The PDK used here is ASAP7 with modified .lib files: the timing, capacitance and power values were changed, while the .lef, .gds and wire RC files are unchanged. All results below are for the modified .lib, and differ from what the original PDK gives.

==> config.mk <==
export PLATFORM = asap7
export DESIGN_NAME = csel_pipe_subtractor
export DESIGN_NICKNAME = d
export VERILOG_FILES = /design/src/rtl/csel_pkg.sv /design/src/rtl/csel_chunk.sv /design/src/rtl/csel_pipe_subtractor.sv
export SDC_FILE = /design/constraint.sdc
export NUM_CORES = 1
export LEC_CHECK = 0
export ABC_AREA = 0
export BUFFER_PORTS_ARGS = -buffer_cell BUFx2_ASAP7_75t_R
export CAP_MARGIN = 20
export CORE_ASPECT_RATIO = 1.25
export CORE_MARGIN = 1.5
export CORE_UTILIZATION = 54
export CORNER = TC
export DETAILED_ROUTE_END_ITERATION = 7
export HOLD_SLACK_MARGIN = 2.0
export PLACE_DENSITY = 0.78
export SYNTH_ARGS = -nofsm -noshare
export SYNTH_HDL_FRONTEND = slang
export SYNTH_SLANG_ARGS = --single-unit
export TC_NLDM_LIB_FILES = /design/modified/asap7sc7p5t_AO_RVT_TT_nldm_211120.lib /design/modified/asap7sc7p5t_INVBUF_RVT_TT_nldm_220122.lib /design/modified/asap7sc7p5t_OA_RVT_TT_nldm_211120.lib /design/modified/asap7sc7p5t_SIMPLE_RVT_TT_nldm_211120.lib /design/modified/asap7sc7p5t_SEQ_RVT_TT_nldm_220123.lib
==> constraint.sdc <==
# times in ps, capacitances in fF
create_clock -name clk -period 323 [get_ports clk]
set_input_delay 32.3 -clock clk [delete_from_list [all_inputs] [get_ports clk]]
set_output_delay 32.3 -clock clk [all_outputs]
set_load 2 [all_outputs]
==> src/rtl/csel_pkg.sv <==
// Shared definitions for the carry-select subtractor slice.
//
// Contents:
//   DEF_WIDTH   - default operand/result width
//   DEF_CHUNK   - default bits resolved per pipeline stage
//   stages()    - number of pipeline stages (also the latency) for a width/chunk pair
//   chunk_res_t - one resolved chunk: carry out plus sum bits
package csel_pkg;

    localparam int DEF_WIDTH = 16;
    localparam int DEF_CHUNK = 4;

    typedef struct packed {
        logic                 carry;
        logic [DEF_CHUNK-1:0] sum;
    } chunk_res_t;

    function automatic int stages(input int width, input int chunk);
        return width / chunk;
    endfunction

endpackage

==> src/rtl/csel_chunk.sv <==
// Combinational CHUNK-bit carry-select adder slice.
// Both carry-in cases are precomputed and csel picks one, so the slice's
// critical path from csel is only the final mux.
//
// Ports:
//   x, y  - CHUNK-bit addends
//   csel  - carry-in that selects between the two precomputed results
//   sum   - selected CHUNK-bit sum
//   cout  - selected carry out
module csel_chunk
    import csel_pkg::*;
#(
    parameter int CHUNK = DEF_CHUNK
) (
    input  logic [CHUNK-1:0] x,
    input  logic [CHUNK-1:0] y,
    input  logic             csel,
    output logic [CHUNK-1:0] sum,
    output logic             cout
);

    logic [CHUNK:0] res0;
    logic [CHUNK:0] res1;

    always_comb begin
        res0 = {1'b0, x} + {1'b0, y};
        res1 = {1'b0, x} + {1'b0, y} + {{CHUNK{1'b0}}, 1'b1};
        {cout, sum} = csel ? res1 : res0;
    end

endmodule

==> src/rtl/csel_pipe_subtractor.sv <==
// Pipelined carry-select subtractor: diff = a - b - bin (mod 2^WIDTH).
// Computed as a + ~b + ~bin, one CHUNK-bit slice per stage. Each stage holds
// a valid bit, the carry out of its slice, the result chunks resolved so far,
// the still-pending upper chunks of a and ~b, and the two operand sign bits.
//
// Ports:
//   clk, rst              - clock, asynchronous active-high reset
//   in_valid, in_ready    - operand handshake
//   a, b, bin             - minuend, subtrahend, borrow-in
//   out_valid, out_ready  - result handshake
//   diff                  - a - b - bin modulo 2^WIDTH
//   borrow_out            - 1 when a < b + bin (unsigned)
//   overflow              - signed overflow of the subtraction
//
// Handshake: a beat transfers on a rising edge where valid && ready. The
// pipe advances as a whole only when the output slot is empty or being
// drained (adv = !out_valid || out_ready); in_ready equals adv, so while the
// consumer stalls nothing moves and the output stays stable. A cycle with
// adv and no input beat shifts a bubble into stage 0.
module csel_pipe_subtractor
    import csel_pkg::*;
#(
    parameter int WIDTH = DEF_WIDTH,
    parameter int CHUNK = DEF_CHUNK
) (
    input  logic             clk,
    input  logic             rst,
    input  logic             in_valid,
    output logic             in_ready,
    input  logic [WIDTH-1:0] a,
    input  logic [WIDTH-1:0] b,
    input  logic             bin,
    output logic             out_valid,
    input  logic             out_ready,
    output logic [WIDTH-1:0] diff,
    output logic             borrow_out,
    output logic             overflow
);

    localparam int STAGES = stages(WIDTH, CHUNK);
    // Pending operand bits shrink by one chunk per stage and resolved result
    // bits grow by one chunk, so both are packed as triangles into flat
    // vectors: stage i owns pending bits at PEND offset i*WIDTH - CHUNK*i*(i+1)/2
    // and result bits at RES offset CHUNK*i*(i+1)/2.
    localparam int PEND_BITS = (STAGES - 1) * WIDTH - (CHUNK * (STAGES - 1) * STAGES) / 2;
    localparam int RES_BITS  = (CHUNK * STAGES * (STAGES + 1)) / 2;
    localparam int RES_LAST  = (CHUNK * (STAGES - 1) * STAGES) / 2;

    logic                 adv;
    logic [STAGES-1:0]    vld_q, vld_d;
    logic [STAGES-1:0]    cry_q, cry_d;
    logic [STAGES-1:0]    sa_q, sa_d;
    logic [STAGES-1:0]    sb_q, sb_d;
    logic [PEND_BITS-1:0] a_pend_q, a_pend_d;
    logic [PEND_BITS-1:0] nb_pend_q, nb_pend_d;
    logic [RES_BITS-1:0]  res_q, res_d;

    assign adv      = !vld_q[STAGES-1] || out_ready;
    assign in_ready = adv;

    for (genvar i = 0; i < STAGES; i++) begin : g_stage
        localparam int ROFF = (CHUNK * i * (i + 1)) / 2;

        logic [CHUNK-1:0] x;
        logic [CHUNK-1:0] y;
        logic [CHUNK-1:0] s;
        logic             ci;

        csel_chunk #(.CHUNK(CHUNK)) u_chunk (
            .x    (x),
            .y    (y),
            .csel (ci),
            .sum  (s),
            .cout (cry_d[i])
        );

        if (i == 0) begin : g_head
            // Borrow-in becomes an inverted carry-in to the lowest slice.
            assign x                    = a[CHUNK-1:0];
            assign y                    = ~b[CHUNK-1:0];
            assign ci                   = ~bin;
            assign vld_d[0]             = in_valid;
            assign sa_d[0]              = a[WIDTH-1];
            assign sb_d[0]              = b[WIDTH-1];
            assign res_d[ROFF +: CHUNK] = s;
        end else begin : g_body
            localparam int PPREV = (i - 1) * WIDTH - (CHUNK * (i - 1) * i) / 2;
            localparam int RPREV = (CHUNK * (i - 1) * i) / 2;

            assign x        = a_pend_q[PPREV +: CHUNK];
            assign y        = nb_pend_q[PPREV +: CHUNK];
            assign ci       = cry_q[i-1];
            assign vld_d[i] = vld_q[i-1];
            assign sa_d[i]  = sa_q[i-1];
            assign sb_d[i]  = sb_q[i-1];
            assign res_d[ROFF +: (i + 1) * CHUNK] = {s, res_q[RPREV +: i * CHUNK]};
        end

        if (i < STAGES - 1) begin : g_pend
            localparam int HI   = WIDTH - (i + 1) * CHUNK;
            localparam int POFF = i * WIDTH - (CHUNK * i * (i + 1)) / 2;

            if (i == 0) begin : g_load
                assign a_pend_d[POFF +: HI]  = a[WIDTH-1:CHUNK];
                assign nb_pend_d[POFF +: HI] = ~b[WIDTH-1:CHUNK];
            end else begin : g_shift
                // Drop the chunk this stage just consumed.
                localparam int PPREV = (i - 1) * WIDTH - (CHUNK * (i - 1) * i) / 2;
                assign a_pend_d[POFF +: HI]  = a_pend_q[PPREV + CHUNK +: HI];
                assign nb_pend_d[POFF +: HI] = nb_pend_q[PPREV + CHUNK +: HI];
            end
        end
    end

    always_ff @(posedge clk or posedge rst) begin
        if (rst) begin
            vld_q     <= '0;
            cry_q     <= '0;
            sa_q      <= '0;
            sb_q      <= '0;
            a_pend_q  <= '0;
            nb_pend_q <= '0;
            res_q     <= '0;
        end else if (adv) begin
            vld_q     <= vld_d;
            cry_q     <= cry_d;
            sa_q      <= sa_d;
            sb_q      <= sb_d;
            a_pend_q  <= a_pend_d;
            nb_pend_q <= nb_pend_d;
            res_q     <= res_d;
        end
    end

    assign out_valid  = vld_q[STAGES-1];
    assign diff       = res_q[RES_LAST +: WIDTH];
    // Gated by valid so the reset state (carry = 0) reads as no borrow.
    assign borrow_out = vld_q[STAGES-1] & ~cry_q[STAGES-1];
    assign overflow   = (sa_q[STAGES-1] != sb_q[STAGES-1]) && (diff[WIDTH-1] != sa_q[STAGES-1]);

endmodule

==> asap7_excerpts/config.mk <==
# Some lines of asap7/config.mk
# The design's config.mk overrides what is set with ?=.
export DONT_USE_CELLS          = *x1p*_ASAP7* *xp*_ASAP7*
export DONT_USE_CELLS          += SDF* ICG*
export IO_PLACER_H             ?= M4
export IO_PLACER_V             ?= M5
export MIN_ROUTING_LAYER       ?= M2
export MIN_CLK_ROUTING_LAYER   ?= M4
export MAX_ROUTING_LAYER       ?= M7
==> asap7_excerpts/tech.lef <==
# Some lines of asap7/lef/asap7_tech_1x_201209.lef
LAYER M2
  TYPE ROUTING ;
  DIRECTION HORIZONTAL ;
  WIDTH 0.018 ;
  PITCH 0.045 0.036 ;
END M2
LAYER M3
  TYPE ROUTING ;
  DIRECTION VERTICAL ;
  PITCH 0.036 ;
  WIDTH 0.018 ;
END M3
LAYER M4
  TYPE ROUTING ;
  DIRECTION HORIZONTAL ;
  PITCH 0.048 ;
  WIDTH 0.024 ;
END M4
LAYER M5
  TYPE ROUTING ;
  DIRECTION VERTICAL ;
  PITCH 0.048 ;
  WIDTH 0.024 ;
END M5
LAYER M6
  TYPE ROUTING ;
  DIRECTION HORIZONTAL ;
  PITCH 0.064 ;
  WIDTH 0.032 ;
END M6
LAYER M7
  TYPE ROUTING ;
  DIRECTION VERTICAL ;
  PITCH 0.064 ;
  WIDTH 0.032 ;
  TYPE ROUTING ;
  DIRECTION VERTICAL ;
END M7
# Some lines of asap7/lef/asap7sc7p5t_28_R_1x_220121a.lef
SITE asap7sc7p5t
  CLASS CORE ;
  SIZE 0.054 BY 0.270 ;
END asap7sc7p5t
==> asap7_excerpts/setRC.tcl <==
# Some lines of asap7/setRC.tcl
# kohm/um and fF/um, for estimates until the routed wires are extracted.
set_layer_rc -layer M2 -resistance 4.62311E-02 -capacitance 1.84542E-01
set_layer_rc -layer M3 -resistance 3.63251E-02 -capacitance 1.53955E-01
set_layer_rc -layer M4 -resistance 2.03083E-02 -capacitance 1.89434E-01
set_layer_rc -layer M5 -resistance 1.93005E-02 -capacitance 1.71593E-01
set_layer_rc -layer M6 -resistance 1.18619E-02 -capacitance 1.76146E-01
set_layer_rc -layer M7 -resistance 1.25311E-02 -capacitance 1.47030E-01
set_wire_rc -signal -resistance 3.23151E-02 -capacitance 1.73323E-01
set_wire_rc -clock -resistance 5.13971E-02 -capacitance 1.44549E-01
==> asap7_excerpts/modified/cells.lib <==
/* Modified .lib (not the original ASAP7 values) */
/* An excerpt, not the whole library; the values are the modified ones that the flow read. It holds,
   for a selection of cell families, the type with the most instances after synthesis of run 1. It
   also covers part of the worst setup path after synthesis of run 1. Some of that path's arcs have
   their delay table, with only the index points near the path's slews and loads. Where several
   tables fit an arc's edges, the slowest sets its delay; tables that set no delay on this path are
   left out. Further tables are examples, with their first few index points only. All files have the
   units and conditions of the first. Everything else is left out. */
/* /design/modified/asap7sc7p5t_AO_RVT_TT_nldm_211120.lib (modified) */
library (asap7sc7p5t_AO_RVT_TT_nldm_211120) {
  delay_model : table_lookup;
  capacitive_load_unit (1,ff);
  leakage_power_unit : "1pW";
  time_unit : "1ps";
  voltage_unit : "1V";
  input_threshold_pct_fall : 50;
  input_threshold_pct_rise : 50;
  nom_voltage : 0.7;
  output_threshold_pct_fall : 50;
  output_threshold_pct_rise : 50;
  slew_lower_threshold_pct_fall : 10;
  slew_lower_threshold_pct_rise : 10;
  slew_upper_threshold_pct_fall : 90;
  slew_upper_threshold_pct_rise : 90;
  lu_table_template (delay_template_7x7_x1) {
    variable_1 : input_net_transition;
    variable_2 : total_output_net_capacitance;
  }
  power_lut_template (power_template_7x7_x1) {
    variable_1 : input_transition_time;
    variable_2 : total_output_net_capacitance;
  }
  cell (AOI21x1_ASAP7_75t_R) {
    area : 0.11664;
    leakage_power () {
      value : 78.7146;
    }
    pin (Y) {
      direction : output;
      function : "(!A1 * !B) + (!A2 * !B)";
      internal_power () {
        related_pin : "B";
        when : "(!A1 * !A2)";
        rise_power (power_template_7x7_x1) {
          index_1 ("5, 10, 20");
          index_2 ("0.36, 0.72");
          values ( \
            "0.306925, 0.311701", \
            "0.299974, 0.305913", \
            "0.299656, 0.299583" \
          );
        }
      }
    }
    pin (A1) {
      direction : input;
      capacitance : 1.34615;
      rise_capacitance : 1.32958;
      fall_capacitance : 1.34615;
    }
    pin (A2) {
      direction : input;
      capacitance : 1.16558;
      rise_capacitance : 1.16558;
      fall_capacitance : 1.16458;
    }
    pin (B) {
      direction : input;
      capacitance : 1.37259;
      rise_capacitance : 1.37259;
      fall_capacitance : 1.3702;
    }
  }
  cell (AOI22x1_ASAP7_75t_R) {
    area : 0.1458;
    pin (Y) {
      direction : output;
      function : "(!A1 * !B1) + (!A1 * !B2) + (!A2 * !B1) + (!A2 * !B2)";
      timing () {
        related_pin : "B1";
        timing_sense : negative_unate;
        timing_type : combinational;
        when : "(!A1 * A2 * B2)";
        cell_rise (delay_template_7x7_x1) {
          index_1 ("5, 10");
          index_2 ("0.72, 1.44");
          values ( \
            "12.7876, 15.6743", \
            "14.2446, 17.1431" \
          );
        }
      }
    }
    pin (A1) {
      direction : input;
      capacitance : 1.29621;
      rise_capacitance : 1.29621;
      fall_capacitance : 1.27496;
    }
    pin (A2) {
      direction : input;
      capacitance : 1.45862;
      rise_capacitance : 1.45855;
      fall_capacitance : 1.45862;
    }
    pin (B1) {
      direction : input;
      capacitance : 1.18272;
      rise_capacitance : 1.18272;
      fall_capacitance : 1.18158;
    }
    pin (B2) {
      direction : input;
      capacitance : 1.35683;
      rise_capacitance : 1.33988;
      fall_capacitance : 1.35683;
    }
  }
}
/* /design/modified/asap7sc7p5t_INVBUF_RVT_TT_nldm_220122.lib (modified) */
library (asap7sc7p5t_INVBUF_RVT_TT_nldm_211120) {
  lu_table_template (delay_template_7x7_x1) {
    variable_1 : input_net_transition;
    variable_2 : total_output_net_capacitance;
  }
  cell (BUFx2_ASAP7_75t_R) {
    area : 0.0729;
    leakage_power () {
      value : 102.319;
    }
    pin (Y) {
      direction : output;
      function : "A";
      timing () {
        related_pin : "A";
        timing_sense : positive_unate;
        timing_type : combinational;
        cell_rise (delay_template_7x7_x1) {
          index_1 ("5, 10, 20");
          index_2 ("1.44, 2.88, 5.76");
          values ( \
            "11.9974, 14.3463, 18.579", \
            "13.2567, 15.5563, 19.8666", \
            "15.5454, 17.8605, 22.0746" \
          );
        }
      }
    }
    pin (A) {
      direction : input;
      capacitance : 0.518251;
      rise_capacitance : 0.518251;
      fall_capacitance : 0.518203;
    }
  }
  cell (INVx1_ASAP7_75t_R) {
    area : 0.04374;
    leakage_power () {
      value : 27.6258;
    }
    pin (Y) {
      direction : output;
      function : "!A";
      timing () {
        related_pin : "A";
        timing_sense : negative_unate;
        timing_type : combinational;
        cell_fall (delay_template_7x7_x1) {
          index_1 ("40, 80, 160");
          index_2 ("0.72, 1.44");
          values ( \
            "12.8709, 17.2879", \
            "16.8368, 23.0064", \
            "21.8429, 30.3017" \
          );
        }
      }
    }
    pin (A) {
      direction : input;
      capacitance : 0.595131;
      rise_capacitance : 0.595131;
      fall_capacitance : 0.594861;
    }
  }
}
/* /design/modified/asap7sc7p5t_OA_RVT_TT_nldm_211120.lib (modified) */
library (asap7sc7p5t_OA_RVT_TT_nldm_211120) {
  lu_table_template (delay_template_7x7_x1) {
    variable_1 : input_net_transition;
    variable_2 : total_output_net_capacitance;
  }
  cell (OA21x2_ASAP7_75t_R) {
    area : 0.10206;
    leakage_power () {
      value : 99.5803;
    }
    pin (Y) {
      direction : output;
      function : "(A1 * B) + (A2 * B)";
    }
    pin (A1) {
      direction : input;
      capacitance : 0.654527;
      rise_capacitance : 0.645631;
      fall_capacitance : 0.654527;
    }
    pin (A2) {
      direction : input;
      capacitance : 0.690171;
      rise_capacitance : 0.68903;
      fall_capacitance : 0.690171;
    }
    pin (B) {
      direction : input;
      capacitance : 0.675732;
      rise_capacitance : 0.675732;
      fall_capacitance : 0.666831;
    }
  }
  cell (OA22x2_ASAP7_75t_R) {
    area : 0.1458;
    pin (Y) {
      direction : output;
      function : "(A1 * B1) + (A1 * B2) + (A2 * B1) + (A2 * B2)";
      timing () {
        related_pin : "A2";
        timing_sense : positive_unate;
        timing_type : combinational;
        when : "(!A1 * B1 * !B2)";
        cell_fall (delay_template_7x7_x1) {
          index_1 ("10, 20, 40");
          index_2 ("1.44, 2.88");
          values ( \
            "14.8374, 16.9171", \
            "16.658, 18.7312", \
            "20.1133, 22.2048" \
          );
        }
      }
    }
    pin (A1) {
      direction : input;
      capacitance : 0.645737;
      rise_capacitance : 0.637881;
      fall_capacitance : 0.645737;
    }
    pin (A2) {
      direction : input;
      capacitance : 0.691318;
      rise_capacitance : 0.691318;
      fall_capacitance : 0.690627;
    }
    pin (B1) {
      direction : input;
      capacitance : 0.590179;
      rise_capacitance : 0.590085;
      fall_capacitance : 0.590179;
    }
    pin (B2) {
      direction : input;
      capacitance : 0.654498;
      rise_capacitance : 0.654498;
      fall_capacitance : 0.646476;
    }
  }
}
/* /design/modified/asap7sc7p5t_SIMPLE_RVT_TT_nldm_211120.lib (modified) */
library (asap7sc7p5t_SIMPLE_RVT_TT_nldm_211120) {
  lu_table_template (delay_template_7x7_x1) {
    variable_1 : input_net_transition;
    variable_2 : total_output_net_capacitance;
  }
  power_lut_template (power_template_7x7_x1) {
    variable_1 : input_transition_time;
    variable_2 : total_output_net_capacitance;
  }
  cell (AND2x2_ASAP7_75t_R) {
    area : 0.08748;
    leakage_power () {
      value : 106.348;
    }
    pin (Y) {
      direction : output;
      function : "(A * B)";
      timing () {
        related_pin : "A";
        timing_sense : positive_unate;
        timing_type : combinational;
        cell_rise (delay_template_7x7_x1) {
          index_1 ("5, 10");
          index_2 ("1.44, 2.88");
          values ( \
            "13.9313, 16.5003", \
            "14.7997, 17.3609" \
          );
        }
      }
      internal_power () {
        related_pin : "B";
        rise_power (power_template_7x7_x1) {
          index_1 ("5, 10, 20");
          index_2 ("1.44, 2.88, 5.76");
          values ( \
            "0.120817, 0.126287, 0.131887", \
            "0.118483, 0.123893, 0.129622", \
            "0.11428, 0.117419, 0.122416" \
          );
        }
      }
    }
    pin (A) {
      direction : input;
      capacitance : 0.43016;
      rise_capacitance : 0.43016;
      fall_capacitance : 0.418392;
    }
    pin (B) {
      direction : input;
      capacitance : 0.468427;
      rise_capacitance : 0.468162;
      fall_capacitance : 0.468427;
    }
  }
  cell (FAx1_ASAP7_75t_R) {
    area : 0.20412;
    pin (CON) {
      direction : output;
      function : "(!A * !B) + (!A * !CI) + (!B * !CI)";
    }
    pin (SN) {
      direction : output;
      function : "(A * B * !CI) + (A * !B * CI) + (!A * B * CI) + (!A * !B * !CI)";
      timing () {
        related_pin : "CI";
        timing_sense : non_unate;
        timing_type : combinational;
        cell_rise (delay_template_7x7_x1) {
          index_1 ("5, 10, 20");
          index_2 ("1.44, 2.88");
          values ( \
            "46.2749, 71.2637", \
            "47.7176, 72.7794", \
            "50.7729, 75.7369" \
          );
        }
      }
    }
    pin (A) {
      direction : input;
      capacitance : 1.64426;
      rise_capacitance : 1.64096;
      fall_capacitance : 1.64426;
    }
    pin (B) {
      direction : input;
      capacitance : 1.79704;
      rise_capacitance : 1.79627;
      fall_capacitance : 1.79704;
    }
    pin (CI) {
      direction : input;
      capacitance : 1.34501;
      rise_capacitance : 1.34307;
      fall_capacitance : 1.34501;
    }
  }
  cell (MAJx2_ASAP7_75t_R) {
    area : 0.13122;
    leakage_power () {
      value : 74.7236;
    }
    pin (Y) {
      direction : output;
      function : "(A * B) + (A * C) + (B * C)";
    }
    pin (A) {
      direction : input;
      capacitance : 0.537856;
      rise_capacitance : 0.537529;
      fall_capacitance : 0.537856;
    }
    pin (B) {
      direction : input;
      capacitance : 1.01494;
      rise_capacitance : 1.00689;
      fall_capacitance : 1.01494;
    }
    pin (C) {
      direction : input;
      capacitance : 0.863109;
      rise_capacitance : 0.863109;
      fall_capacitance : 0.86236;
    }
  }
  cell (NAND2x1_ASAP7_75t_R) {
    area : 0.08748;
    leakage_power () {
      value : 38.3189;
    }
    pin (Y) {
      direction : output;
      function : "(!A) + (!B)";
      timing () {
        related_pin : "A";
        timing_sense : negative_unate;
        timing_type : combinational;
        cell_rise (delay_template_7x7_x1) {
          index_1 ("5, 10");
          index_2 ("0.72, 1.44, 2.88");
          values ( \
            "5.91495, 7.60454, 10.9", \
            "6.89272, 8.63778, 11.9222" \
          );
        }
      }
    }
    pin (A) {
      direction : input;
      capacitance : 1.0694;
      rise_capacitance : 1.0694;
      fall_capacitance : 1.03029;
    }
    pin (B) {
      direction : input;
      capacitance : 1.06956;
      rise_capacitance : 1.06795;
      fall_capacitance : 1.06956;
    }
  }
  cell (NOR2x1_ASAP7_75t_R) {
    area : 0.08748;
    leakage_power () {
      value : 37.7489;
    }
    pin (Y) {
      direction : output;
      function : "(!A * !B)";
      timing () {
        related_pin : "A";
        timing_sense : negative_unate;
        timing_type : combinational;
        cell_rise (delay_template_7x7_x1) {
          index_1 ("5, 10, 20");
          index_2 ("0.72, 1.44");
          values ( \
            "7.31197, 9.52236", \
            "8.49657, 10.7244", \
            "10.3774, 12.8564" \
          );
        }
      }
    }
    pin (A) {
      direction : input;
      capacitance : 1.06144;
      rise_capacitance : 1.02157;
      fall_capacitance : 1.06144;
    }
    pin (B) {
      direction : input;
      capacitance : 1.07821;
      rise_capacitance : 1.07821;
      fall_capacitance : 1.07559;
    }
  }
  cell (OR2x2_ASAP7_75t_R) {
    area : 0.08748;
    pin (Y) {
      direction : output;
      function : "(A) + (B)";
      timing () {
        related_pin : "B";
        timing_sense : positive_unate;
        timing_type : combinational;
        cell_fall (delay_template_7x7_x1) {
          index_1 ("5, 10");
          index_2 ("1.44, 2.88");
          values ( \
            "17.51, 20.1587", \
            "18.556, 21.1923" \
          );
        }
      }
    }
    pin (A) {
      direction : input;
      capacitance : 0.547254;
      rise_capacitance : 0.535095;
      fall_capacitance : 0.547254;
    }
    pin (B) {
      direction : input;
      capacitance : 0.562425;
      rise_capacitance : 0.562425;
      fall_capacitance : 0.561124;
    }
  }
  cell (OR3x1_ASAP7_75t_R) {
    area : 0.08748;
    leakage_power () {
      value : 69.1505;
    }
    pin (Y) {
      direction : output;
      function : "(A) + (B) + (C)";
    }
    pin (A) {
      direction : input;
      capacitance : 0.63883;
      rise_capacitance : 0.63883;
      fall_capacitance : 0.636565;
    }
    pin (B) {
      direction : input;
      capacitance : 0.597307;
      rise_capacitance : 0.585082;
      fall_capacitance : 0.597307;
    }
    pin (C) {
      direction : input;
      capacitance : 0.597616;
      rise_capacitance : 0.584251;
      fall_capacitance : 0.597616;
    }
  }
  cell (TIEHIx1_ASAP7_75t_R) {
    area : 0.04374;
    leakage_power () {
      value : 0.341965;
    }
    pin (H) {
      direction : output;
      function : "1";
    }
  }
  cell (XNOR2x2_ASAP7_75t_R) {
    area : 0.16038;
    leakage_power () {
      value : 153.749;
    }
    pin (Y) {
      direction : output;
      function : "(A * B) + (!A * !B)";
      timing () {
        related_pin : "A";
        timing_sense : positive_unate;
        timing_type : combinational;
        when : "B";
        cell_rise (delay_template_7x7_x1) {
          index_1 ("5, 10, 20");
          index_2 ("1.44, 2.88, 5.76");
          values ( \
            "15.4174, 18.0193, 22.4877", \
            "16.2303, 18.8319, 23.3011", \
            "17.8131, 20.4061, 24.8586" \
          );
        }
      }
    }
    pin (A) {
      direction : input;
      capacitance : 0.924022;
      rise_capacitance : 0.919973;
      fall_capacitance : 0.924022;
    }
    pin (B) {
      direction : input;
      capacitance : 0.893331;
      rise_capacitance : 0.893331;
      fall_capacitance : 0.793982;
    }
  }
}
/* /design/modified/asap7sc7p5t_SEQ_RVT_TT_nldm_220123.lib (modified) */
library (asap7sc7p5t_SEQ_RVT_TT_nldm_220123) {
  lu_table_template (delay_template_7x7) {
    variable_1 : input_net_transition;
    variable_2 : total_output_net_capacitance;
  }
  power_lut_template (passive_power_template_7x1) {
    variable_1 : input_transition_time;
  }
  cell (DFFASRHQNx1_ASAP7_75t_R) {
    area : 0.37908;
    leakage_power () {
      value : 135.621;
    }
    pin (QN) {
      direction : output;
      function : "IQN";
      timing () {
        related_pin : "CLK";
        timing_sense : non_unate;
        timing_type : rising_edge;
        cell_fall (delay_template_7x7) {
          index_1 ("5, 10");
          index_2 ("2.88, 5.76, 11.52");
          values ( \
            "50.4121, 60.484, 76.695", \
            "51.7091, 61.7809, 77.9955" \
          );
        }
      }
    }
    pin (CLK) {
      direction : input;
      capacitance : 0.509189;
      rise_capacitance : 0.509189;
      fall_capacitance : 0.507206;
      internal_power () {
        when : "(!D * !RESETN * !SETN * !QN)";
        rise_power (passive_power_template_7x1) {
          index_1 ("5, 10, 20");
          values ( \
            "0.20026, 0.198081, 0.194421" \
          );
        }
      }
    }
    pin (D) {
      direction : input;
      capacitance : 0.617847;
      rise_capacitance : 0.617847;
      fall_capacitance : 0.614631;
    }
    pin (RESETN) {
      direction : input;
      capacitance : 0.813769;
      rise_capacitance : 0.813769;
      fall_capacitance : 0.811056;
    }
    pin (SETN) {
      direction : input;
      capacitance : 1.1874;
      rise_capacitance : 1.18496;
      fall_capacitance : 1.1874;
    }
    ff (IQN,IQNN) {
      clear : "!SETN";
      clocked_on : "CLK";
      next_state : "!D";
      preset : "!RESETN";
    }
  }
}
Results with the modified .lib:
Use of the excerpt's cells after synthesis of run 1
Instances and area
  DFFASRHQNx1: count 101, area 38.287 um^2
  AND2x2: count 63, area 5.511 um^2
  AOI21x1: count 52, area 6.065 um^2
  BUFx2: count 37, area 2.697 um^2
  INVx1: count 32, area 1.400 um^2
  NOR2x1: count 28, area 2.449 um^2
  XNOR2x2: count 22, area 3.528 um^2
  NAND2x1: count 19, area 1.662 um^2
  OA21x2: count 18, area 1.837 um^2
  OR3x1: count 8, area 0.700 um^2
  MAJx2: count 6, area 0.787 um^2
  FAx1: count 5, area 1.021 um^2
  AOI22x1: count 3, area 0.437 um^2
  OR2x2: count 2, area 0.175 um^2
  OA22x2: count 1, area 0.146 um^2
  TIEHIx1: count 1, area 0.044 um^2
  types not in the excerpt (16): count 64, area 7.509 um^2
  all cells: count 462, area 74.256 um^2

Cell delays on the worst setup path before layout of run 1
OpenSTA, ideal clock, no wires.
Start of the path
  path type: register to register
  clock arrival at the launching flip-flop: 0.0 ps
Arc by arc
  DFFASRHQNx1: pins CLK to QN, edges rise to fall, input transition 0.0 ps, fanout 4, load 3.55 fF, arc delay 51.4 ps
  OA22x2: pins A2 to Y, edges fall to fall, input transition 31.8 ps, fanout 3, load 2.28 fF, arc delay 19.9 ps
  OR2x2: pins B to Y, edges fall to fall, input transition 8.5 ps, fanout 1, load 0.86 fF, arc delay 17.2 ps
  MAJx2: pins C to Y, edges fall to fall, input transition 7.1 ps, fanout 1, load 1.35 fF, arc delay 27.0 ps
  FAx1: pins CI to SN, edges fall to rise, input transition 11.8 ps, fanout 2, load 1.52 fF, arc delay 49.6 ps
  INVx1: pins A to Y, edges rise to fall, input transition 55.2 ps, fanout 1, load 0.55 fF, arc delay 13.2 ps
  OR2x2: pins A to Y, edges fall to fall, input transition 15.0 ps, fanout 1, load 1.18 fF, arc delay 19.5 ps
  AOI22x1: pins B1 to Y, edges fall to rise, input transition 8.0 ps, fanout 1, load 0.62 fF, arc delay 13.2 ps
End of the path
  arrival: 211.1 ps
  required time: 302.0 ps
  path slack: 91.0 ps

Results with the modified .lib:
==> results of run 1 <==
power groups by stage:
stage	logic [W]	clock network, W	registers [W]
3_3_place_gp	0.000775	0	0.000596
4_1_cts	0.000793	0.000205	0.000592
2_1_floorplan	0.000734	0	0.000582
6_report	0.000788	0.000202	0.000591
3_5_place_dp	0.000787	0	0.000601
5_1_grt	0.000831	0.000217	0.000604
state kept, by name, indices dropped and copies added, names as in the netlist:
register / cells
sb_q: 4
nb_pend_q: 24
sa_q: 2
cry_q: 4
res_q: 40
a_pend_q: 23
vld_q: 4
metrics by stage:
stage | setup WS (ps) | std cells | util [%]
3_3_place_gp | 88.8 | 681 | 61.4
5_1_grt | 73.5 | 724 | 64.7
3_5_place_dp | 86.0 | 681 | 61.4
2_1_floorplan | 91.0 | 562 | -
4_1_cts | 82.3 | 717 | 64.4
6_report | 80.6 | 724 | 64.7
what timing repair did:
item | CTS | global route
endpoints found under the setup margin | 0 | 0
hold buffers | 20 | 7
setup buffers | 0 | 0
endpoints found under the hold margin | 13 | 7
layout make-up:
class                           instances  area (µm²)  area share, %
Sequential cell                       101        38.3           43.6
Clock buffer                            9       0.919           1.04
Timing Repair Buffer                   88        6.72           7.65
Inverter                               32        1.47           1.68
Multi-Input combinational cell        290        31.7           36.0
Tap cell                               96        2.80           3.18
Tie cell                              101        4.42           5.03
Clock inverter                          7        1.60           1.82
synth_stat cells, types with 2 or more instances:
| library cell | n | area, µm² |
|---|---|---|
| DFFASRHQNx1 | 101 | 38.3 |
| AND2x2 | 63 | 5.51 |
| AOI21x1 | 52 | 6.07 |
| BUFx2 | 37 | 2.70 |
| INVx1 | 32 | 1.40 |
| AO21x1 | 31 | 2.71 |
| NOR2x1 | 28 | 2.45 |
| XNOR2x2 | 22 | 3.53 |
| NAND2x1 | 19 | 1.66 |
| OA21x2 | 18 | 1.84 |
| OR3x1 | 8 | 0.700 |
| XOR2x2 | 7 | 1.12 |
| MAJx2 | 6 | 0.787 |
| FAx1 | 5 | 1.02 |
| OA211x2 | 4 | 0.467 |
| AND4x1 | 3 | 0.306 |
| AOI211x1 | 3 | 0.525 |
| AOI22x1 | 3 | 0.437 |
| OA222x2 | 3 | 0.525 |
| OAI21x1 | 3 | 0.350 |
| AND3x1 | 2 | 0.175 |
| OR2x2 | 2 | 0.175 |
critical path, stage by stage, from the launching register on:
cell and delay [ps]:
DFFASRHQNx1 49, NOR2x1 17, INVx4 29, BUFx3 38
BUFx2 23
cells by family (layout without fill, tap and decap cells):
family / Yosys count / after routing / synth area share, %
AOI/OAI and AO/OA: 124 / 124 / 19.0
xor gates and xnor gates: 29 / 29 / 6.26
adders and majority gates: 11 / 11 / 2.43
buffers and inverters: 70 / 136 / 5.71
DFF: 101 / 101 / 51.6
other: 1 / 101 / 0.0589
and+or+nand+nor: 126 / 126 / 14.9
final timing paths:
path	endpoint	slack (ps)	cells past startpoint	from
setup reg to reg	cry_q[2]	82	7	a_pend_q[12]
setup / recovery	in_ready	81	4	vld_q[3]
hold / removal	nb_pend_q[3]	4	3	b[7]
max in group asynchronous	res_q[1]	220	4	rst
hold reg to reg	vld_q[3]	38	1	vld_q[2]
min in group asynchronous	res_q[38]	11	3	rst
per-layer routing:
metal	vias up	part of all wire [%]
M4	34	6.6
M7	-	0
M5	0	4.2
M2	2425	39
M3	163	50
M1	1706	-
M6	0	0
==> impl_metrics.env, run 1 <==
export IMPL_use_m4_pct=1.98
export IMPL_powerDensity_mw_per_mm2=18000
export IMPL_numCtsBuffers=9
export IMPL_cp_max_fo=22
export IMPL_postPlaceCellArea_um2=83.4
export IMPL_cts_clk_slew_worst_paths_ps=23
export IMPL_slew_headroom_pct=54.3
export IMPL_p_comb_share_pct=49.8
export IMPL_p_switching_w=0.000650
export IMPL_max_cap_viol_count=0
export IMPL_postRouteAntennaNets=0
export IMPL_finalCriticalPeriod_ps=242
export IMPL_io_pins=57
export IMPL_grt_overflow=0
export IMPL_syn_cell_area_um2=74.3
export IMPL_grt_pass1_vias=4153
export IMPL_async_flop_share_pct=100
export IMPL_wl_m4_um=72
export IMPL_drt_vias_per_instance=5.98
export IMPL_p_sw_share_pct=41.1
export IMPL_m2_length_um=426
export IMPL_wl_m3_um=554
export IMPL_setup_viol=0
export IMPL_required_ps=291
export IMPL_synthFlopType="DFFASRHQNx1"
export IMPL_dieWidth_um=13.5
export IMPL_root_buffer="BUFx4"
export IMPL_grt_use_m3_pct=12.5
export IMPL_cts_tree="built"
export IMPL_p_clk_share_pct=12.8
export IMPL_arrival_ps=210
export IMPL_nets=665
export IMPL_endpoint_kind="output pin"
export IMPL_hold_viol=0
export IMPL_hp_class="in2reg"
export IMPL_seq_power_share_pct=37.4
export IMPL_numPortBuffers=56
export IMPL_rows=48
export IMPL_post_route_period_util_pct=75.1
export IMPL_wire_per_inst_um=1.52
export IMPL_p_leak_nw=31.2
export IMPL_synth_cell_types=32
export IMPL_p_int_w=0.000932
export IMPL_rsz0062_at_grt="no"
export IMPL_drive_gt1_share_pct=37.7
export IMPL_grt_pass1_wl_um=1870
export IMPL_final_setup_tns_ps=0
export IMPL_wl_um=1100
export IMPL_fillCellCount=689
export IMPL_cts_buffer_depth=2
export IMPL_layout_common_cells="101 x DFFASRHQNx1, 101 x TIEHIx1, 83 x BUFx2, 63 x AND2x2, 52 x AOI21x1"
export IMPL_fp_dieH_um=16.1
export IMPL_worstSetupStartpointType="flop"
export IMPL_use_m2_pct=14.7
export IMPL_start_util_pct=54.7
export IMPL_die_area_um2=217
export IMPL_dr_first_iter_drc_count=174
export IMPL_skew_ps=3.92
export IMPL_grt_use_total_pct=6.35
export IMPL_design_area_um2=87.9
export IMPL_ir_drop_uv=6140
export IMPL_htreeDepth=3
export IMPL_ys_warn_count=1
export IMPL_hpwl_um=790
export IMPL_synth_seq_area_share_pct=51.6
export IMPL_vias=4328
export IMPL_areaGrowthSynthToFinish_pct=18.4
export IMPL_synth_avg_cell_area_um2=0.161
export IMPL_busiest_layer="M2"
export IMPL_clock_latency_ps=46
export IMPL_gp_routability_congestion=0.509
export IMPL_status="finished, final reports clean"
export IMPL_grt_max_degree=77
export IMPL_firstDrtPassIters=4
export IMPL_crit_type="reg2out"
export IMPL_n_antenna_cell=0
export IMPL_clkSinkCount=101
export IMPL_p_total_w=0.00158
export IMPL_drc=0
export IMPL_hold_ws_ps=3.53
export IMPL_ctsResizeCount=0
export IMPL_core_region_area_um2=136
export IMPL_synth_cells=462
export IMPL_worst_slew_pin_slew_ps=146
export IMPL_ys_seq_elements=101
export IMPL_slew_violations=0
export IMPL_max_freq_mhz=4120
No activity file was read; power rests on OpenSTA's default activity.
==> inputs of run 2 (changes only) <==
- clock period: 323 -> 220 ps (I/O delays scaled with it)
Results with the modified .lib:
==> run 2 against run 1 <==
Global-route usage increased by 0.18 points; non-clock buffer count rose by 34; first-iteration DRC count is 5.7% higher; final cell count is 4.7% higher; critical endpoint is now res_q[23]; largest cell class unchanged; largest power group unchanged.
==> impl_metrics.env, run 2 (synthesis results as in run 1) <==
export IMPL_io_pins=57
export IMPL_drc=0
export IMPL_gp_routability_congestion=0.524
export IMPL_wl_um=1120
export IMPL_grt_pass1_wl_um=1920
export IMPL_arrival_ps=250
export IMPL_worstSetupStartpointType="flop"
export IMPL_areaGrowthSynthToFinish_pct=21.4
export IMPL_p_leak_nw=33.7
export IMPL_worst_slew_pin_slew_ps=124
export IMPL_cp_max_fo=3
export IMPL_reg2reg_slack_ps=1
export IMPL_clkSinkCount=101
export IMPL_max_cap_viol_count=0
export IMPL_post_route_period_util_pct=99.3
export IMPL_wire_per_inst_um=1.47
export IMPL_worst_slack_ps=1.49
export IMPL_root_buffer="BUFx4"
export IMPL_p_switching_w=0.000954
export IMPL_dr_first_iter_drc_count=184
export IMPL_setup_viol=0
export IMPL_start_util_pct=54.7
export IMPL_fin_cells=758
export IMPL_rr_worst_depth=7
export IMPL_hpwl_um=801
export IMPL_design_area_um2=90.2
export IMPL_skew_ps=4.57
export IMPL_top_regs="res_q x40, nb_pend_q x24, a_pend_q x23"
export IMPL_dp_cells=692
export IMPL_nets=699
export IMPL_hp_class="in2reg"
export IMPL_die_area_um2=217
export IMPL_clock_latency_ps=47
export IMPL_post_place_ws_ps=2.69
export IMPL_worstSetupStartpoint="nb_pend_q[13]"
export IMPL_drive_gt1_share_pct=40.9
export IMPL_rr_endpoint="res_q[23]"
export IMPL_slew_headroom_pct=61.4
export IMPL_required_ps=251
export IMPL_largest_register_ffs=40
export IMPL_numCtsBuffers=9
export IMPL_finalCriticalPeriod_ps=219
export IMPL_cts_tree="built"
export IMPL_cts_clk_slew_worst_paths_ps=24
export IMPL_regToRegStartpoint="nb_pend_q[13]"
export IMPL_hold_viol=0
export IMPL_vias=4445
export IMPL_powerDensity_mw_per_mm2=26300
export IMPL_endpoint_kind="flop"
export IMPL_fillCellCount=703
export IMPL_grt_pass1_vias=4315
export IMPL_numPortBuffers=56
export IMPL_postRouteAntennaNets=0
export IMPL_postPlaceCellArea_um2=84.6
export IMPL_rsz0062_at_grt="yes"
export IMPL_ir_drop_uv=10700
export IMPL_firstDrtPassIters=3
export IMPL_top_register="res_q"
export IMPL_drt_vias_per_instance=5.86
export IMPL_p_clk_share_pct=12.2
export IMPL_crit_end="res_q[23]"
export IMPL_p_int_w=0.00142
export IMPL_cts_buffer_depth=2
export IMPL_slew_violations=0
export IMPL_grt_use_total_pct=6.53
export IMPL_core_region_area_um2=136
export IMPL_p_sw_share_pct=40.2
export IMPL_fp_dieH_um=16.1
export IMPL_n_antenna_cell=0
export IMPL_crit_type="reg2reg"
export IMPL_grt_overflow=0
export IMPL_htreeDepth=3
export IMPL_status="finished, final reports clean"
export IMPL_max_freq_mhz=4580
export IMPL_seq_power_share_pct=36.3
export IMPL_final_setup_tns_ps=0
export IMPL_dieWidth_um=13.5
export IMPL_grt_max_degree=68
export IMPL_rows=48
export IMPL_p_comb_share_pct=51.5
export IMPL_layout_common_cells="101 x DFFASRHQNx1, 101 x TIEHIx1, 101 x BUFx2, 63 x AND2x2, 52 x AOI21x1"
-- run 2: changes by cell type in the layout (fill, tap and decap cells not counted) --
cell and change:
INVx5 +1, BUFx10 +1, BUFx6f +2, CKINVDCx6p67 -1, BUFx4f +1, CKINVDCx5p33 -3
CKINVDCx8 +1, BUFx2 +18, BUFx3 +13, INVx4 +1
-- run 2: layout make-up --
type | instances | area, µm² | share of cell area (%)
timing repair buffer | 122 | 9.67 | 10.7
clock inverter | 6 | 0.802 | 0.889
inverter | 32 | 1.47 | 1.63
clock buffer | 10 | 1.04 | 1.15
tie | 101 | 4.42 | 4.90
multi-input combinational | 290 | 31.7 | 35.1
tap | 96 | 2.80 | 3.10
sequential | 101 | 38.3 | 42.5
-- run 2: worst min path at each step --
stage,slack [ps],endpoint,from,cells after the start
floorplan,21,nb_pend_q[10],b[14],1
detailed placement,33,nb_pend_q[0],b[4],2
CTS,2,nb_pend_q[8],b[12],4
global placement,33,nb_pend_q[4],b[8],2
global route,2,nb_pend_q[9],b[13],4
finish,3,nb_pend_q[5],b[9],4
-- run 2: what timing repair did --
item,in CTS,in global routing
cloned,0,0
hold buffers,41,4
hold endpoints to repair,82,4
setup buffers,0,5
setup endpoints to repair,1,3
resized for setup,0,0
pin swaps,1,0
-- run 2: per-layer routing --
metal	vias up	routed length (µm)	part of all wire (%)	track usage [%]
M7	-	0	0	0
M6	0	0	0	0
M4	36	82	7.3	1.88
M2	2447	419	37	14.4
M3	188	571	51	13.3
M1	1774	-	-	-
M5	0	45	4.0	2.35
-- run 2: critical path, cell delays in order, from the launching register on --
cell and delay (ps):
DFFASRHQNx1 50, AND2x2 19, OR2x2 17, MAJx2 26
FAx1 40, BUFx3 17, XNOR2x2 19, AO21x1 17
-- run 2: metrics by stage --
stage          hold slack, ps  util, %  total power, W
3_5_place_dp             33.3     62.3         0.00208
3_3_place_gp             33.0     62.3         0.00205
4_1_cts                  2.04     65.9         0.00238
6_report                 3.21     66.4         0.00237
5_1_grt                  2.11     66.4         0.00248
2_1_floorplan            20.8        -         0.00193
-- run 2: power groups by stage --
| stage | clock network, W | logic (W) | registers (W) |
|---|---|---|---|
| 6_report | 0.000289 | 0.00122 | 0.000862 |
| 5_1_grt | 0.000309 | 0.00129 | 0.000882 |
| 4_1_cts | 0.000294 | 0.00122 | 0.000865 |
| 3_5_place_dp | 0 | 0.00120 | 0.000876 |
| 3_3_place_gp | 0 | 0.00119 | 0.000869 |
| 2_1_floorplan | 0 | 0.00108 | 0.000854 |
==> inputs of run 3 (changes only) <==
- MAX_ROUTING_LAYER: default -> M5
Results with the modified .lib:
==> run 3 against run 2 <==
Sequential share of layout area up 0.44 points; worst hold slack improved by 0.19 ps; the flow now finishes with violations (negative setup slack); worst setup slack lost 1.8 ps; sequential power about the same; first-iteration DRC count shrank 39%.
==> impl_metrics.env, run 3 (synthesis results as in run 1) <==
export IMPL_status="finished, violations left"
export IMPL_violations="negative setup slack"
export IMPL_cts_buffer_depth=2
export IMPL_max_cap_viol_count=0
export IMPL_core_region_area_um2=136
export IMPL_numCtsBuffers=9
export IMPL_drt_vias_per_instance=5.87
export IMPL_drive_gt1_share_pct=40.2
export IMPL_numPortBuffers=56
export IMPL_p_total_w=0.00235
export IMPL_setup_viol=1
export IMPL_n_antenna_cell=0
export IMPL_layout_common_cells="101 x DFFASRHQNx1, 101 x TIEHIx1, 96 x BUFx2, 63 x AND2x2, 52 x AOI21x1"
export IMPL_areaGrowthSynthToFinish_pct=20.2
export IMPL_rsz0062_at_grt="yes"
export IMPL_largest_register_ffs=40
export IMPL_grt_max_degree=68
export IMPL_io_pins=57
export IMPL_grt_use_total_pct=8.40
export IMPL_dr_first_iter_drc_count=112
export IMPL_design_area_um2=89.2
export IMPL_wl_m3_um=556
export IMPL_cp_cell_sequence="AND2x2, OR2x2, MAJx2, FAx1, BUFx3, XNOR2x2, AO21x1"
export IMPL_gp_routability_congestion=0.538
export IMPL_wire_per_inst_um=1.46
export IMPL_slew_headroom_pct=67.1
export IMPL_wl_um=1090
export IMPL_m2_length_um=424
export IMPL_endpoint_kind="flop"
export IMPL_nets=691
export IMPL_hold_viol=0
export IMPL_cp_slowest_cell="DFFASRHQNx1"
export IMPL_max_freq_mhz=4540
export IMPL_worst_slack_ps=-0.319
export IMPL_postRouteAntennaNets=0
export IMPL_top_register="res_q"
export IMPL_hp_class="in2reg"
export IMPL_grt_overflow=0
export IMPL_p_leak_nw=33.1
export IMPL_crit_type="reg2reg"
export IMPL_ctsResizeCount=0
export IMPL_slew_violations=0
export IMPL_powerDensity_mw_per_mm2=26300
export IMPL_skew_ps=3.44
export IMPL_vias=4404
export IMPL_grt_pass1_vias=4335
export IMPL_wl_m4_um=69
export IMPL_die_area_um2=217
export IMPL_ir_drop_uv=10800
export IMPL_clkSinkCount=101
export IMPL_postPlaceCellArea_um2=84.6
export IMPL_rows=48
export IMPL_hpwl_um=794
export IMPL_cpLargestDelayFamily="adder cells"
export IMPL_post_route_period_util_pct=100
export IMPL_finalCriticalPeriod_ps=220
export IMPL_crit_buf_inv=1
export IMPL_fp_dieH_um=16.1
export IMPL_dieWidth_um=13.5
export IMPL_required_ps=251
export IMPL_htreeDepth=3
export IMPL_clock_latency_ps=45
export IMPL_worst_slew_pin_slew_ps=105
export IMPL_worstSetupStartpointType="flop"
export IMPL_cpPeakStageDelay_ps=52
export IMPL_top_regs="res_q x40, nb_pend_q x24, a_pend_q x23"
export IMPL_firstDrtPassIters=4
export IMPL_cts_tree="built"
export IMPL_cts_clk_slew_worst_paths_ps=22
export IMPL_cp_max_fo=4
export IMPL_drc=0
export IMPL_grt_pass1_wl_um=1910
export IMPL_root_buffer="BUFx4"
export IMPL_arrival_ps=251
export IMPL_start_util_pct=54.7
run 3: changes by cell type in the layout (fill, tap and decap cells not counted), sizes merged:
cell / before / now
BUF: 132 / 124
INV: 37 / 38
CKINVDC: 1 / 0
run 3: cell type report:
cell class,count,area (µm²)
Fill cell,717,46.5
Clock inverter,6,0.510
Inverter,32,1.47
Multi-Input combinational cell,290,31.7
Timing Repair Buffer,114,9.04
Clock buffer,10,1.04
Tap cell,96,2.80
Tie cell,101,4.42
Sequential cell,101,38.3
run 3: layer usage:
metal	share of wire (%)	global-route usage, %
M2	39	14.7
M3	51	13.3
M4	6.3	1.52
M5	3.8	2.11
M6	0	-
M7	0	-
run 3: power breakdown:
group | total [W] | switching [W] | internal (W)
Clock | 0.000277 | 0.000192 | 0.0000848
Sequential | 0.000862 | 0.000205 | 0.000657
Combinational | 0.00121 | 0.000544 | 0.000666
run 3: what timing repair did:
action                     in CTS  in global routing
pin swaps                       4                  1
setup buffers                   0                  2
hold endpoints to repair       69                  3
hold buffers                   37                  3
setup endpoints to repair       2                  3
run 3: metrics by stage:
step	worst slack (ps)	cells	hold slack, ps	setup TNS [ps]	util, %
final	-0.319	750	3.40	-0.319	65.7
after global routing	-6.74	750	2.37	-10.3	65.7
after CTS	-1.82	745	2.65	-1.82	65.4
after detailed placement	-1.03	692	33.2	-1.89	62.3
after global placement	2.68	692	33.0	0	62.3
after floorplan	-9.78	562	20.8	-11.3	-
run 3: final timing paths:
check | start | endpoint | slack [ps] | cells past startpoint
worst max-delay path | nb_pend_q[13] | res_q[23] | -0.3 | 7
worst min-delay path | b[8] | nb_pend_q[4] | 3 | 4
worst max register to register | nb_pend_q[13] | res_q[23] | -0.3 | 7
worst min register to register | vld_q[2] | vld_q[3] | 38 | 1
max in group asynchronous | rst | res_q[20] | 164 | 5
min in group asynchronous | rst | res_q[38] | 12 | 5
run 3: worst register-to-register path, stage delays in order (launching register included):
cell and delay [ps]:
DFFASRHQNx1 52, AND2x2 19, OR2x2 16, MAJx2 26, FAx1 40, BUFx3 17
XNOR2x2 19, AO21x1 18
